==> src/rtl/calib_fsm.sv <==
// calib_fsm: two-axis light-peak calibration sequencer driving the H/V sweep counters,
// recording the sweep step with the strictly highest LIGHT sample on each axis.
module calib_fsm #(
  parameter int LW  = 10,
  parameter int PW  = 9,
  parameter int TMO = 1024
) (
  input  logic          CLK,
  input  logic          RST_N,
  input  logic          START,
  input  logic          CNT_L,
  input  logic          CNT_U,
  input  logic [LW-1:0] LIGHT,
  output logic          HS,
  output logic          VS,
  output logic          BUSY,
  output logic          DONE,
  output logic          VALID,
  output logic          ERR,
  output logic [PW-1:0] BEST_H,
  output logic [PW-1:0] BEST_V,
  output logic [LW-1:0] MAX_LIGHT
);
  localparam int TW = $clog2(TMO);
  localparam logic [TW-1:0] TLAST = TW'(TMO - 1);
  typedef enum logic [2:0] {IDLE, H_ARM, H_SWEEP, H_CLR, V_ARM, V_SWEEP, V_CLR, FIN} state_t;
  state_t        st;
  logic [LW-1:0] mx;
  logic [PW-1:0] pos;
  logic [TW-1:0] tmr;
  logic          hor, arm, cnt, leave;
  always_comb begin
    hor   = st == H_ARM || st == H_SWEEP;
    arm   = st == H_ARM || st == V_ARM;
    cnt   = hor ? CNT_L : CNT_U;
    leave = arm ? cnt : !cnt;
  end
  always_ff @(posedge CLK or negedge RST_N) begin
    if (!RST_N) begin
      st        <= IDLE;
      HS        <= 1'b0;
      VS        <= 1'b0;
      BUSY      <= 1'b0;
      DONE      <= 1'b0;
      VALID     <= 1'b0;
      ERR       <= 1'b0;
      BEST_H    <= '0;
      BEST_V    <= '0;
      MAX_LIGHT <= '0;
      mx        <= '0;
      pos       <= '0;
      tmr       <= '0;
    end else begin
      DONE <= 1'b0;
      case (st)
        IDLE: if (START) begin
          st     <= H_ARM;
          HS     <= 1'b1;
          BUSY   <= 1'b1;
          ERR    <= 1'b0;
          VALID  <= 1'b0;
          BEST_H <= '0;
          BEST_V <= '0;
          mx     <= '0;
          pos    <= '0;
          tmr    <= '0;
        end
        H_ARM, H_SWEEP, V_ARM, V_SWEEP: begin
          // the first busy cycle, seen while still armed, is step 0
          if (cnt) begin
            if (LIGHT > mx) begin
              mx <= LIGHT;
              if (hor) BEST_H <= pos;
              else BEST_V <= pos;
            end
            pos <= &pos ? pos : pos + 1'b1;
          end
          if (leave) begin
            st <= arm ? (hor ? H_SWEEP : V_SWEEP) : (hor ? H_CLR : V_CLR);
            if (!arm) begin
              HS <= 1'b0;
              VS <= 1'b0;
            end
          end else if (tmr == TLAST) begin
            st   <= IDLE;
            HS   <= 1'b0;
            VS   <= 1'b0;
            BUSY <= 1'b0;
            ERR  <= 1'b1;
          end else tmr <= tmr + 1'b1;
        end
        H_CLR: begin
          st        <= V_ARM;
          VS        <= 1'b1;
          MAX_LIGHT <= mx;
          mx        <= '0;
          pos       <= '0;
          tmr       <= '0;
        end
        V_CLR: begin
          st        <= FIN;
          DONE      <= 1'b1;
          VALID     <= 1'b1;
          MAX_LIGHT <= mx;
          mx        <= '0;
          pos       <= '0;
          tmr       <= '0;
        end
        FIN: begin
          st   <= IDLE;
          BUSY <= 1'b0;
        end
        default: st <= IDLE;
      endcase
    end
  end
endmodule

==> config.mk <==
export PLATFORM = ihp-sg13g2
export DESIGN_NAME = calib_fsm
export DESIGN_NICKNAME = d
export VERILOG_FILES = /design/src/rtl/calib_fsm.sv
export SDC_FILE = /design/constraint.sdc
export NUM_CORES = 1
export LEC_CHECK = 0
export ABC_AREA = 1
export CAP_MARGIN = 25
export CORE_MARGIN = 20
export CORE_UTILIZATION = 32
export CTS_CLUSTER_DIAMETER = 100
export DETAILED_ROUTE_END_ITERATION = 16
export DONT_BUFFER_PORTS = 1
export PLACE_DENSITY = 0.57
export SKIP_CTS_REPAIR_TIMING = 1
export SLEW_MARGIN = 20
export SYNTH_ARGS = -nofsm -noshare
export SYNTH_HDL_FRONTEND = slang
export SYNTH_SLANG_ARGS = --single-unit
==> constraint.sdc <==
create_clock -name CLK -period 1.45 [get_ports CLK]
set_clock_uncertainty 0.15 [all_clocks]
set_input_delay 0.145 -clock CLK [delete_from_list [all_inputs] [get_ports CLK]]
set_output_delay 0.145 -clock CLK [all_outputs]
set_load 0.05 [all_outputs]
== Word-level counts from Yosys, hierarchy flattened ==
Cells that the tools add are included.

* Register bits: 66
* Word-level logic and storage cells: 100

* Add/subtract/negate cells: 2
* Magnitude comparators: 1
* Equality and inequality tests: 19
* Multiplexer cells: 42
* Reduce and logical (&&, ||, !) cells: 23

{| class="wikitable"
|+ Operators with widths
! cell !! count
|-
| two-way mux 9 bit || 9
|-
| one-hot mux 10 bit (3 select lines) || 2
|-
| two-way mux 10 bit || 5
|-
| one-hot mux 9 bit (2 select lines) || 2
|-
| one-hot mux 9 bit (3 select lines) || 1
|-
| AND reduction 4 bit || 6
|-
| two-way mux 3 bit || 6
|-
| inequality test 2 bit, second input constant || 9
|-
| one-hot mux 3 bit (5 select lines) || 1
|-
| == test 3 bit, second input constant || 4
|-
| two-way mux 1 bit || 11
|-
| adder 10 x 1 -> 10 bit, second input constant || 1
|-
| == test 10 bit, second input constant || 1
|-
| greater-than comparator 10 bit || 1
|-
| AND reduction 5 bit || 2
|-
| adder 9 x 1 -> 9 bit, second input constant || 1
|-
| AND reduction 9 bit || 1
|-
| one-hot mux 1 bit (2 select lines) || 4
|-
| == test 3 x 2 -> 1 bit, second input constant || 2
|-
| inequality test 3 bit, second input constant || 2
|-
| nonzero test 2 bit || 3
|-
| nonzero test 3 bit || 2
|-
| AND reduction 2 bit || 2
|-
| OR reduction 4 bit || 1
|-
| other kinds (7) || 8
|}

== Depth between registers and ports, before layout ==
Gate-level depths: netlist of run 1.

* Depth after elaboration: 7
* Mapped depth: 16
* Depth with buffers taken out: 14

== Worst setup path after synthesis of run 1 ==
Ideal clock, no wire load.

* Path type: reg-to-reg
* From: reg tmr[0]
* To: reg tmr[6]
* Setup time: 0.127 ns
* Arrival time: 1.120 ns
* Setup slack: 0.054 ns
* Stages on the path, launching flop included: 13
* Buffers on the path: 1
* Period minus slack after synthesis: 1.396 ns
* Path through: dfrbpq_1 > nand2_2 > nor2_2 > nand2_2 > nor2_2 > nand2_2 > nor3_2 > nand2_2 > nor2_2 > nand2_1 > nor2b_2 > buf_8 > o21ai_1

* Longest elaborated chain between the ends: 4
* Elaborated cells between the ends (all ways): 7
* Those cells by class: add/sub (1); eq/ne (2); mux (3); reduce/logical (1)

{| class="wikitable"
|+ Ends and longest elaborated chain
! item !! RTL line !! RTL
|-
| start, declared || 30 || <nowiki>logic [TW-1:0] tmr;</nowiki>
|-
| start signal, assigned || 90 || <nowiki>end else tmr <= tmr + 1'b1;</nowiki>
|-
| adder 10 x 1 -> 10 bit || 90 ||
|-
| two-way mux 10 bit || 84 || <nowiki>end else if (tmr == TLAST) begin</nowiki>
|-
| two-way mux 10 bit || 78 || <nowiki>if (leave) begin</nowiki>
|-
| one-hot mux 10 bit (3 select lines) || 55 || <nowiki>case (st)</nowiki>
|}

Parallel ways exist; a longest one is shown, timed or not. The select of a mux whose other input is x is not followed.
A chain may end at the register's enable or synchronous reset.

== Worst setup path in the final report of run 1 ==
* From: reg st[0]
* To: reg HS

* Longest elaborated chain between the ends: 7
* Elaborated cells between the ends (all ways): 18
* Those cells by class: eq/ne (7); mux (4); reduce/logical (7)

{| class="wikitable"
|+ Ends and longest elaborated chain
! item !! RTL line !! RTL
|-
| start, declared || 27 || <nowiki>state_t st;</nowiki>
|-
| start signal, assigned || 79 || <nowiki>st <= arm ? (hor ? H_SWEEP : V_SWEEP) : (hor ? H_CLR : V_CLR);</nowiki>
|-
| == test 3 x 1 -> 1 bit / == test 3 x 2 -> 1 bit (equally long branches) || 33, 34, 55 ||
|-
| logical OR 1 bit || 33 || <nowiki>hor = st == H_ARM || st == H_SWEEP;</nowiki>
|-
| two-way mux 1 bit || 35 || <nowiki>cnt = hor ? CNT_L : CNT_U;</nowiki>
|-
| logical NOT 1 bit || 36 || <nowiki>leave = arm ? cnt : !cnt;</nowiki>
|-
| two-way mux 1 bit || 36 ||
|-
| inequality test 3 bit (no line) / two-way mux 1 bit (equally long branches) || - ||
|-
| AND reduction 4 bit (no line) / one-hot mux 1 bit (2 select lines) (equally long branches) || - ||
|-
| end signal, assigned || 41 || <nowiki>HS <= 1'b0;</nowiki>
|-
| end signal, assigned || 58 || <nowiki>HS <= 1'b1;</nowiki>
|-
| end signal, assigned || 81 || <nowiki>HS <= 1'b0;</nowiki>
|-
| end, declared || 14 || <nowiki>output logic HS,</nowiki>
|}

Parallel ways exist; a longest one is shown, timed or not.

==> results.json, run 1 <==
{
  "synth_cell_types": 28,
  "combPwrFrac_pct": 35.9,
  "switchingPower_mw": 3.24,
  "final_util_pct": 44.5,
  "rows": 36,
  "finalWorstSetupSlack_ns": -0.0890,
  "antenna_cells": 0,
  "drv_cap": 0,
  "leakage_nw": 710,
  "intPower_mw": 6.53,
  "drc": 0,
  "p_per_area_nw_per_um2": 1160,
  "violations": "negative hold slack, max-fanout violations, negative setup slack",
  "start_util_pct": 33.0,
  "ys_seq_elements": 66,
  "holdWs_ns": -0.188,
  "drive_gt1_share_pct": 28.2,
  "ys_top_cells_by_area": "dfrbpq_1 52%, nand2_1 13%, nor2_1 5.2%",
  "drt_iter0_markers": 132,
  "path_max_fanout": 6,
  "fillCellCount": 1158,
  "n_tap_cell": 0,
  "cts_tree": "done",
  "ys_seq_area_share_pct": 51.7,
  "switching_share_pct": 33.1,
  "hold_class": "input port to asynchronous set/reset pin",
  "power_frac_seq_pct": 39.9,
  "antenna_found_initial": 0,
  "endpoint_kind": "register",
  "rsz0062_at_grt": "yes",
  "synth_top_area_share_pct": 51.7,
  "status": "finished with violations",
  "synth_cells": 428,
  "crit_arrival_ns": 1.56,
  "synthToLayoutAreaGrowth_pct": 34.9,
  "die-area_um2": 32300,
  "hold_viol": 69,
  "setup_viol": 25,
  "pwr-share-clk_pct": 24.2,
  "clock_latency_ns": 0.29,
  "slew_headroom_pct": 89.5,
  "die_x_um": 180,
  "dr.pass1.iters": 4,
  "globalplace.congestion": 0.487,
  "startpoint_type": "register",
  "ir_drop_v": 0.0165,
  "grt_pass1_vias": 3152,
  "timing.setup.tns_ns": -0.665,
  "tightest_slew_ns": 0.264,
  "cts_buffer_depth": 2,
  "clockRootBuffer": "buf_8",
  "cts_max_level": 4,
  "cts_buffers": 17,
  "syn_area_per_cell_um2": 14.6,
  "report.final.slew_viol_count": 0,
  "cts_sinks": 66,
  "ys_warn_count": 1,
  "drv_fanout": 1,
  "wl_mm": 12.7,
  "crit_type": "register to register",
  "synth_area_um2": 6260,
  "nNetsFinal": 567,
  "cp_data_required_time_ns": 1.47,
  "grt_use_total_pct": 5.28,
  "yosysTopAreaCell": "dfrbpq_1",
  "dp_hpwl_mm": 8.97,
  "fmax_mhz": 650,
  "grt.overflow.total": 0,
  "synthTopCellsByCount": "109 x nand2_1, 66 x dfrbpq_1, 45 x nor2_1",
  "antenna_left": 0,
  "grt_max_degree": 67,
  "period_needed_ns": 1.54,
  "path_clk_slew_ns": 0.03,
  "final.period_utilization_pct": 106,
  "via_per_inst": 5.60,
  "vias": 3161,
  "grt_pass1_wl_mm": 19.1,
  "die_h_um": 180,
  "wire_per_inst_um": 22.6,
  "boundaryPins": 49,
  "syn_nets": 443,
  "port_buffers": 0,
  "ys.flop_type": "dfrbpq_1",
  "yosysMostFrequentCell": "nand2_1",
  "coreArea_um2": 18900
}
cell usage in the layout (no fill, tap or decap), types with 6 or more instances in the layout:
cell            n
nor2_2         22
a21oi_1        26
nand3_1        12
buf_16         16
nand2b_1        6
nor2b_1         7
nor2_1         29
dfrbpq_2       11
buf_2          10
inv_2           7
o21ai_1        31
inv_1          50
buf_1          85
nand2_1        58
buf_8          12
dfrbpq_1       55
nand4_1        18
nand2_2        62
dlygate4sd3_1  10
kinds of logic after synthesis:
group / count (synthesis) / share of synthesized area, %
xor gates and xnor gates: 3 / 0.696
DFF: 66 / 51.7
and+or+nand+nor: 232 / 30.4
buffers and inverters: 60 / 6.58
AOI/OAI and AO/OA: 63 / 9.45
muxes: 4 / 1.16
sequential cells by signal, indices dropped and copies added, names as in the netlist:
register and flops:
MAX_LIGHT 10, mx 10, tmr 10, BEST_H 9, BEST_V 9, pos 9, st 3, BUSY 1
DONE 1, ERR 1, HS 1, VALID 1, VS 1
power groups by stage:
stage | logic, mW | registers (mW) | clock network [mW]
after floorplan | 1.74 | 3.81 | 0
after global placement | 2.63 | 3.90 | 0
after detailed placement | 2.71 | 3.90 | 0
after CTS | 2.72 | 3.89 | 2.41
after global routing | 3.85 | 3.95 | 2.49
final | 3.50 | 3.90 | 2.36
final cells by class:
class	instances	area, um2	share of cell area (%)
flip-flops and latches	66	3250	38.6
multi-input cells	302	2900	34.3
repair buffers	121	1200	14.3
clock buffers	17	749	8.88
inverters	44	258	3.05
clock inverters	14	76.2	0.903
worst max-delay path: stages (launching register included):
cell      delay [ns]
dfrbpq_2        0.22
nor2_2          0.06
inv_2           0.04
nand2_2         0.07
o21ai_1         0.20
xor2_1          0.21
inv_1           0.07
nand3_1         0.06
buf_4           0.11
buf_1           0.07
nand3_1         0.07
nand2_1         0.04
nand2_1         0.05
path summary, 6_finish.rpt:
path                            startpoint      to  slack (ns)  cells past startpoint
worst min-delay path                 RST_N  tmr[4]       -0.19                      0
worst min register to register      tmr[2]  tmr[2]        0.15                      2
worst max-delay path                 st[0]      HS       -0.09                     12
max in group asynchronous            RST_N  pos[2]        1.29                      0
worst max register to register       st[0]      HS       -0.09                     12
min in group CLK                     START    BUSY       -0.13                      2
per-stage QoR:
stage                     cell area [um2]  instances  setup WS (ns)  power [mW]
after global routing                 8440        564         -0.178        10.3
final                                8440        564        -0.0890        9.77
after detailed placement             6860        507        -0.0984        6.61
after CTS                            7690        538         -0.124        9.02
after floorplan                      6260        428         0.0535        5.56
after global placement               6860        507        -0.0722        6.53
per-layer routing:
layer   up-vias  GRT usage (%)  wire length (um)
Metal2     1402           12.7              6940
Metal1     1699              -                 -
Metal3       60           8.81              5560
Metal5        -              0                 0
Metal4        0              0               233
Power figures use the tool's default switching activity.
==> run 2, diff against run 1 <==
--- a/config.mk
+++ b/config.mk
@@ -10,8 +10,11 @@
 export CORE_MARGIN = 20
 export CORE_UTILIZATION = 32
 export CTS_CLUSTER_DIAMETER = 100
+export CTS_CLUSTER_SIZE = 7
 export DETAILED_ROUTE_END_ITERATION = 16
 export DONT_BUFFER_PORTS = 1
+export GPL_TIMING_DRIVEN = 0
+export MAX_ROUTING_LAYER = Metal4
 export PLACE_DENSITY = 0.57
 export SKIP_CTS_REPAIR_TIMING = 1
 export SLEW_MARGIN = 20
==> run 2 against run 1 <==
The flow still finishes with violations (negative hold slack, max-fanout violations, negative setup slack); largest cell class unchanged; sequential share of layout area is 1.3 points lower; cell area grew 3.3%; fmax down 11%; combinational power increased by 18%; die area did not move; core utilization is 1.5 points higher; critical endpoint is now tmr[1]; final cell count up 1.1%; count of clock-buffer cells in the layout is the same; power up 6.5%.
==> results.json, run 2 (synthesis gave the netlist of run 1 again) <==
{
  "port_buffers": 0,
  "path_clk_slew_ns": 0.03,
  "antenna_left": 0,
  "via_per_inst": 5.79,
  "hold_viol": 66,
  "rsz0062_at_grt": "yes",
  "startpoint_type": "register",
  "slew_headroom_pct": 89.5,
  "intPower_mw": 6.96,
  "wire_per_inst_um": 24.8,
  "wl_metal2_mm": 7.79,
  "fmax_mhz": 579,
  "clockRootBuffer": "buf_8",
  "rows": 36,
  "antenna_found_initial": 0,
  "coreArea_um2": 18900,
  "antenna_cells": 0,
  "violations": "negative hold slack, max-fanout violations, negative setup slack",
  "vias": 3299,
  "seq_area_um2": 3250,
  "fillCellCount": 1124,
  "die-area_um2": 32300,
  "start_util_pct": 33.0,
  "dp_hpwl_mm": 8.88,
  "hold_class": "input port to asynchronous set/reset pin",
  "grt.overflow.total": 0,
  "grt_max_degree": 67,
  "p_per_area_nw_per_um2": 1190,
  "nNetsFinal": 573,
  "cts_sinks": 66,
  "grt_pass1_wl_mm": 19.2,
  "globalplace.congestion": 0.597,
  "final_common_cell": "buf_1",
  "final.period_utilization_pct": 119,
  "pwr-share-clk_pct": 22.9,
  "leakage_nw": 703,
  "grt_pass1_vias": 3007,
  "cts_max_level": 4,
  "switchingPower_mw": 3.44,
  "finalWorstSetupSlack_ns": -0.277,
  "synthToLayoutAreaGrowth_pct": 39.4,
  "multiInputGateArea_um2": 2880,
  "clock_latency_ns": 0.29,
  "tightest_slew_ns": 0.263,
  "holdWs_ns": -0.184,
  "crit_type": "register to register",
  "place_area_um2": 6370,
  "cts_tree": "done",
  "cp_data_required_time_ns": 1.46,
  "report.final.slew_viol_count": 0,
  "combPwrFrac_pct": 39.6,
  "dr.pass1.iters": 4,
  "die_h_um": 180,
  "n_tap_cell": 0,
  "wl_mm": 14.1,
  "largestRegisters": "MAX_LIGHT x10, mx x10, tmr x10",
  "cts_buffers": 17,
  "period_needed_ns": 1.73,
  "cts_buffer_depth": 2,
  "drv_cap": 0,
  "endpoint_kind": "register",
  "drc": 0,
  "layout_common_cells": "82 x buf_1, 64 x nand2_1, 56 x dfrbpq_1, 56 x nand2_2, 46 x inv_1",
  "path_max_fanout": 3,
  "stdcell_area_um2": 8720,
  "dr_wl_metal4_um": 452,
  "ir_drop_v": 0.0165,
  "power_frac_seq_pct": 37.6,
  "setup_viol": 51,
  "boundaryPins": 49,
  "drv_fanout": 1,
  "wl_metal3_mm": 5.89,
  "crit_arrival_ns": 1.74,
  "status": "finished with violations",
  "die_x_um": 180,
  "p_total_mw": 10.4,
  "drive_gt1_share_pct": 28.8,
  "grt_use_total_pct": 7.43,
  "drt_iter0_markers": 182,
  "switching_share_pct": 33.1
}
run 2: critical path: stages, from the launching register on:
cell and delay [ns]:
dfrbpq_2 0.19, nand2_2 0.05, buf_1 0.06, buf_1 0.06, buf_1 0.07, buf_1 0.06, buf_1 0.08, buf_1 0.07
buf_1 0.07, buf_1 0.07, buf_1 0.07, buf_1 0.08, buf_1 0.07, buf_1 0.07, buf_1 0.07, buf_1 0.07
buf_1 0.07, nand3_1 0.09, a21oi_1 0.09
run 2: final cells by class:
| type | count | area share (%) |
|---|---|---|
| buffer | 16 | 2.87 |
| clock buffer | 17 | 8.60 |
| clock inverter | 14 | 0.874 |
| timing repair buffer | 111 | 14.3 |
| inverter | 44 | 3.12 |
| sequential | 66 | 37.3 |
| multi-input combinational | 302 | 33.0 |
run 2: per-stage QoR:
| step | TNS [ns] | cells | setup WS (ns) | hold WS [ns] | util [%] |
|---|---|---|---|---|---|
| 5_1_grt | -10.88 | 570 | -0.407 | -0.151 | 46.0 |
| 3_3_place_gp | -6.55 | 428 | -0.173 | 0.108 | 33.0 |
| 2_1_floorplan | 0 | 428 | 0.0535 | 0.0920 | - |
| 4_1_cts | -15.89 | 475 | -0.427 | -0.199 | 38.0 |
| 3_5_place_dp | -15.29 | 444 | -0.427 | 0.111 | 33.6 |
| 6_report | -5.26 | 570 | -0.277 | -0.184 | 46.0 |
run 2: worst paths after layout:
path / start / endpoint / slack, ns / cells after the start
worst min-delay path: RST_N / tmr[4] / -0.18 / 0
max in group asynchronous: RST_N / MAX_LIGHT[1] / 1.27 / 0
worst max register to register: tmr[0] / tmr[1] / -0.28 / 18
min in group CLK: START / st[0] / 0.05 / 4
worst min register to register: mx[3] / mx[3] / 0.15 / 2
worst max-delay path: tmr[0] / tmr[1] / -0.28 / 18
run 2: power by group through the flow:
stage / combinational, mW / sequential [mW] / clock, mW
global placement: 2.21 / 3.90 / 0
floorplan: 1.74 / 3.81 / 0
detailed placement: 2.43 / 3.91 / 0
global route: 4.49 / 3.96 / 2.51
finish: 4.12 / 3.91 / 2.38
CTS: 2.45 / 3.89 / 2.42
run 2: layer usage:
metal,global-route usage [%],part of all wire (%),up-vias
Metal2,13.0,55,1501
Metal1,-,-,1717
Metal3,8.86,42,81
Metal5,-,0,-
Metal4,0,3.2,0
==> run 3, diff against run 2 <==
--- a/config.mk
+++ b/config.mk
@@ -15,7 +15,7 @@
 export DONT_BUFFER_PORTS = 1
 export GPL_TIMING_DRIVEN = 0
 export MAX_ROUTING_LAYER = Metal4
-export PLACE_DENSITY = 0.57
+export PLACE_DENSITY = 0.55
 export SKIP_CTS_REPAIR_TIMING = 1
 export SLEW_MARGIN = 20
 export SYNTH_ARGS = -nofsm -noshare
==> constraint.sdc (replaced) <==
create_clock -name CLK -period 1.8 [get_ports CLK]
set_clock_uncertainty 0.15 [all_clocks]
set_input_delay 0.18 -clock CLK [delete_from_list [all_inputs] [get_ports CLK]]
set_output_delay 0.18 -clock CLK [all_outputs]
set_load 0.05 [all_outputs]
==> run 3 against run 2 <==
The flow finishes with violations (max-fanout violations); non-clock buffer count decreased by 72; core utilization decreased by 5.9 points; sequential share of layout area increased by 5.3 points; final cell count decreased by 13%; clock power decreased by 20%; global-route usage decreased by 0.17 points; cell area decreased by 13%; worst setup slack improved by 0.39 ns; die area unchanged; critical path depth decreased by 5; flip-flop and latch count unchanged.
==> results.json, run 3 (synthesis gave the netlist of run 1 again) <==
{
  "start_util_pct": 33.0,
  "port_buffers": 0,
  "synthToLayoutAreaGrowth_pct": 21.6,
  "cts_tree": "done",
  "antenna_left": 0,
  "cts_max_level": 4,
  "nNetsFinal": 501,
  "boundaryPins": 49,
  "startpoint_type": "register",
  "leakage_nw": 750,
  "final_common_cell": "nand2_1",
  "status": "finished with violations",
  "path_max_fanout": 8,
  "tightest_slew_ns": 0.285,
  "r2r_cells": 13,
  "min_path_cells": 5,
  "rows": 36,
  "layout_common_cells": "106 x nand2_1, 62 x dfrbpq_1, 53 x inv_1, 41 x nor2_1, 31 x o21ai_1",
  "coreArea_um2": 18900,
  "die_x_um": 180,
  "reg2reg_to": "BEST_V[2]",
  "setup_viol": 0,
  "hold_path_end": "HS",
  "hp-start": "START",
  "grt_pass1_wl_mm": 18.6,
  "antenna_found_initial": 0,
  "grt.overflow.total": 0,
  "endpoint_kind": "register",
  "drive_gt1_share_pct": 15.9,
  "cts_buffers": 17,
  "die_h_um": 180,
  "drt_iter0_markers": 112,
  "dr.pass1.iters": 4,
  "wl_mm": 12.3,
  "wl_metal2_mm": 6.49,
  "wl_metal3_mm": 5.50,
  "wire_per_inst_um": 24.7,
  "crit_type": "register to register",
  "final.period_utilization_pct": 93.7,
  "slowest_stage": "dfrbpq_1",
  "ir_drop_v": 0.00750,
  "period_needed_ns": 1.69,
  "grt_pass1_vias": 2828,
  "path_cells": "buf_8, a21oi_2, nand2_2, nand2_1, o21ai_1, buf_1, a21oi_2, buf_2, buf_2, buf_2, buf_2, nand4_1, nand2_1",
  "grt_max_degree": 67,
  "path_clk_slew_ns": 0.03,
  "via_per_inst": 5.95,
  "cts_buffer_depth": 2,
  "drv_cap": 0,
  "vias": 2962,
  "grt_use_total_pct": 7.26,
  "n_tap_cell": 0,
  "p_per_area_nw_per_um2": 945,
  "cp_common_cell": "buf_2",
  "report.final.slew_viol_count": 0,
  "crit_arrival_ns": 1.70,
  "hold_class": "input port to register",
  "globalplace.congestion": 0.596,
  "die-area_um2": 32300,
  "clockRootBuffer": "buf_8",
  "drv_fanout": 2,
  "worstReg2RegStart": "st[0]",
  "dp_hpwl_mm": 8.92,
  "violations": "max-fanout violations",
  "place_area_um2": 6370,
  "antenna_cells": 0,
  "max_stage_delay_ns": 0.18,
  "cp_data_required_time_ns": 1.82,
  "timing.setup.tns_ns": 0,
  "fmax_mhz": 593,
  "r2r_slack_ns": 0.11,
  "stdcell_area_um2": 7610,
  "clock_latency_ns": 0.29,
  "hold_viol": 0,
  "dr_wl_metal4_um": 305,
  "cts_sinks": 66,
  "slew_headroom_pct": 88.6,
  "largestRegisters": "MAX_LIGHT x10, mx x10, tmr x10",
  "drc": 0
}
[run 3: cell types whose count changed in the layout (fill, tap and decap cells not counted), sizes merged]
cell | previous run | this run
dlygate4sd3 | 11 | 12
buf | 133 | 60
[run 3: how the worst max path moves through the flow]
stage	startpoint	to	cells past startpoint
after global routing	st[0]	tmr[4]	13
after global placement	st[1]	mx[6]	10
after CTS	st[1]	mx[7]	12
after floorplan	tmr[0]	tmr[6]	12
after detailed placement	st[1]	BEST_H[7]	13
final	st[0]	BEST_V[2]	13
[run 3: layer usage]
metal	vias up	GRT usage [%]	part of all wire (%)
Metal1	1558	-	-
Metal2	1349	12.7	53
Metal3	55	8.70	45
Metal4	0	0	2.5
Metal5	-	-	0
[run 3: area by class of cell]
type | instances | area [um2]
Fill cell | 1197 | 11300
Sequential cell | 66 | 3240
Multi-Input combinational cell | 302 | 2640
Clock buffer | 17 | 749
Timing Repair Buffer | 39 | 490
Inverter | 44 | 249
Buffer | 16 | 165
Clock inverter | 14 | 76.2
[run 3: report_power, final]
part	internal, mW	switching, mW
registers	2.59	0.533
logic	0.852	1.32
clock network	1.35	0.546
[run 3: worst max-delay path, delay by kind of cell, from the launching register on]
family / cells / cell delay (ns)
AO/OA/AOI/OAI: 3 / 0.29
flip-flops: 1 / 0.18
buffers and inverters: 6 / 0.63
AND/OR/NAND/NOR: 4 / 0.31
[run 3: through the flow]
step	setup WS (ns)	instances	utilization, %	power, mW	hold slack, ns
2_1_floorplan	0.404	428	-	4.48	0.122
3_3_place_gp	0.148	428	33.0	4.94	0.136
3_5_place_dp	-0.0802	444	33.6	5.10	0.140
4_1_cts	-0.0987	475	38.0	7.03	-0.167
5_1_grt	-0.0380	498	40.2	7.60	0.122
6_report	0.114	498	40.2	7.19	0.0897
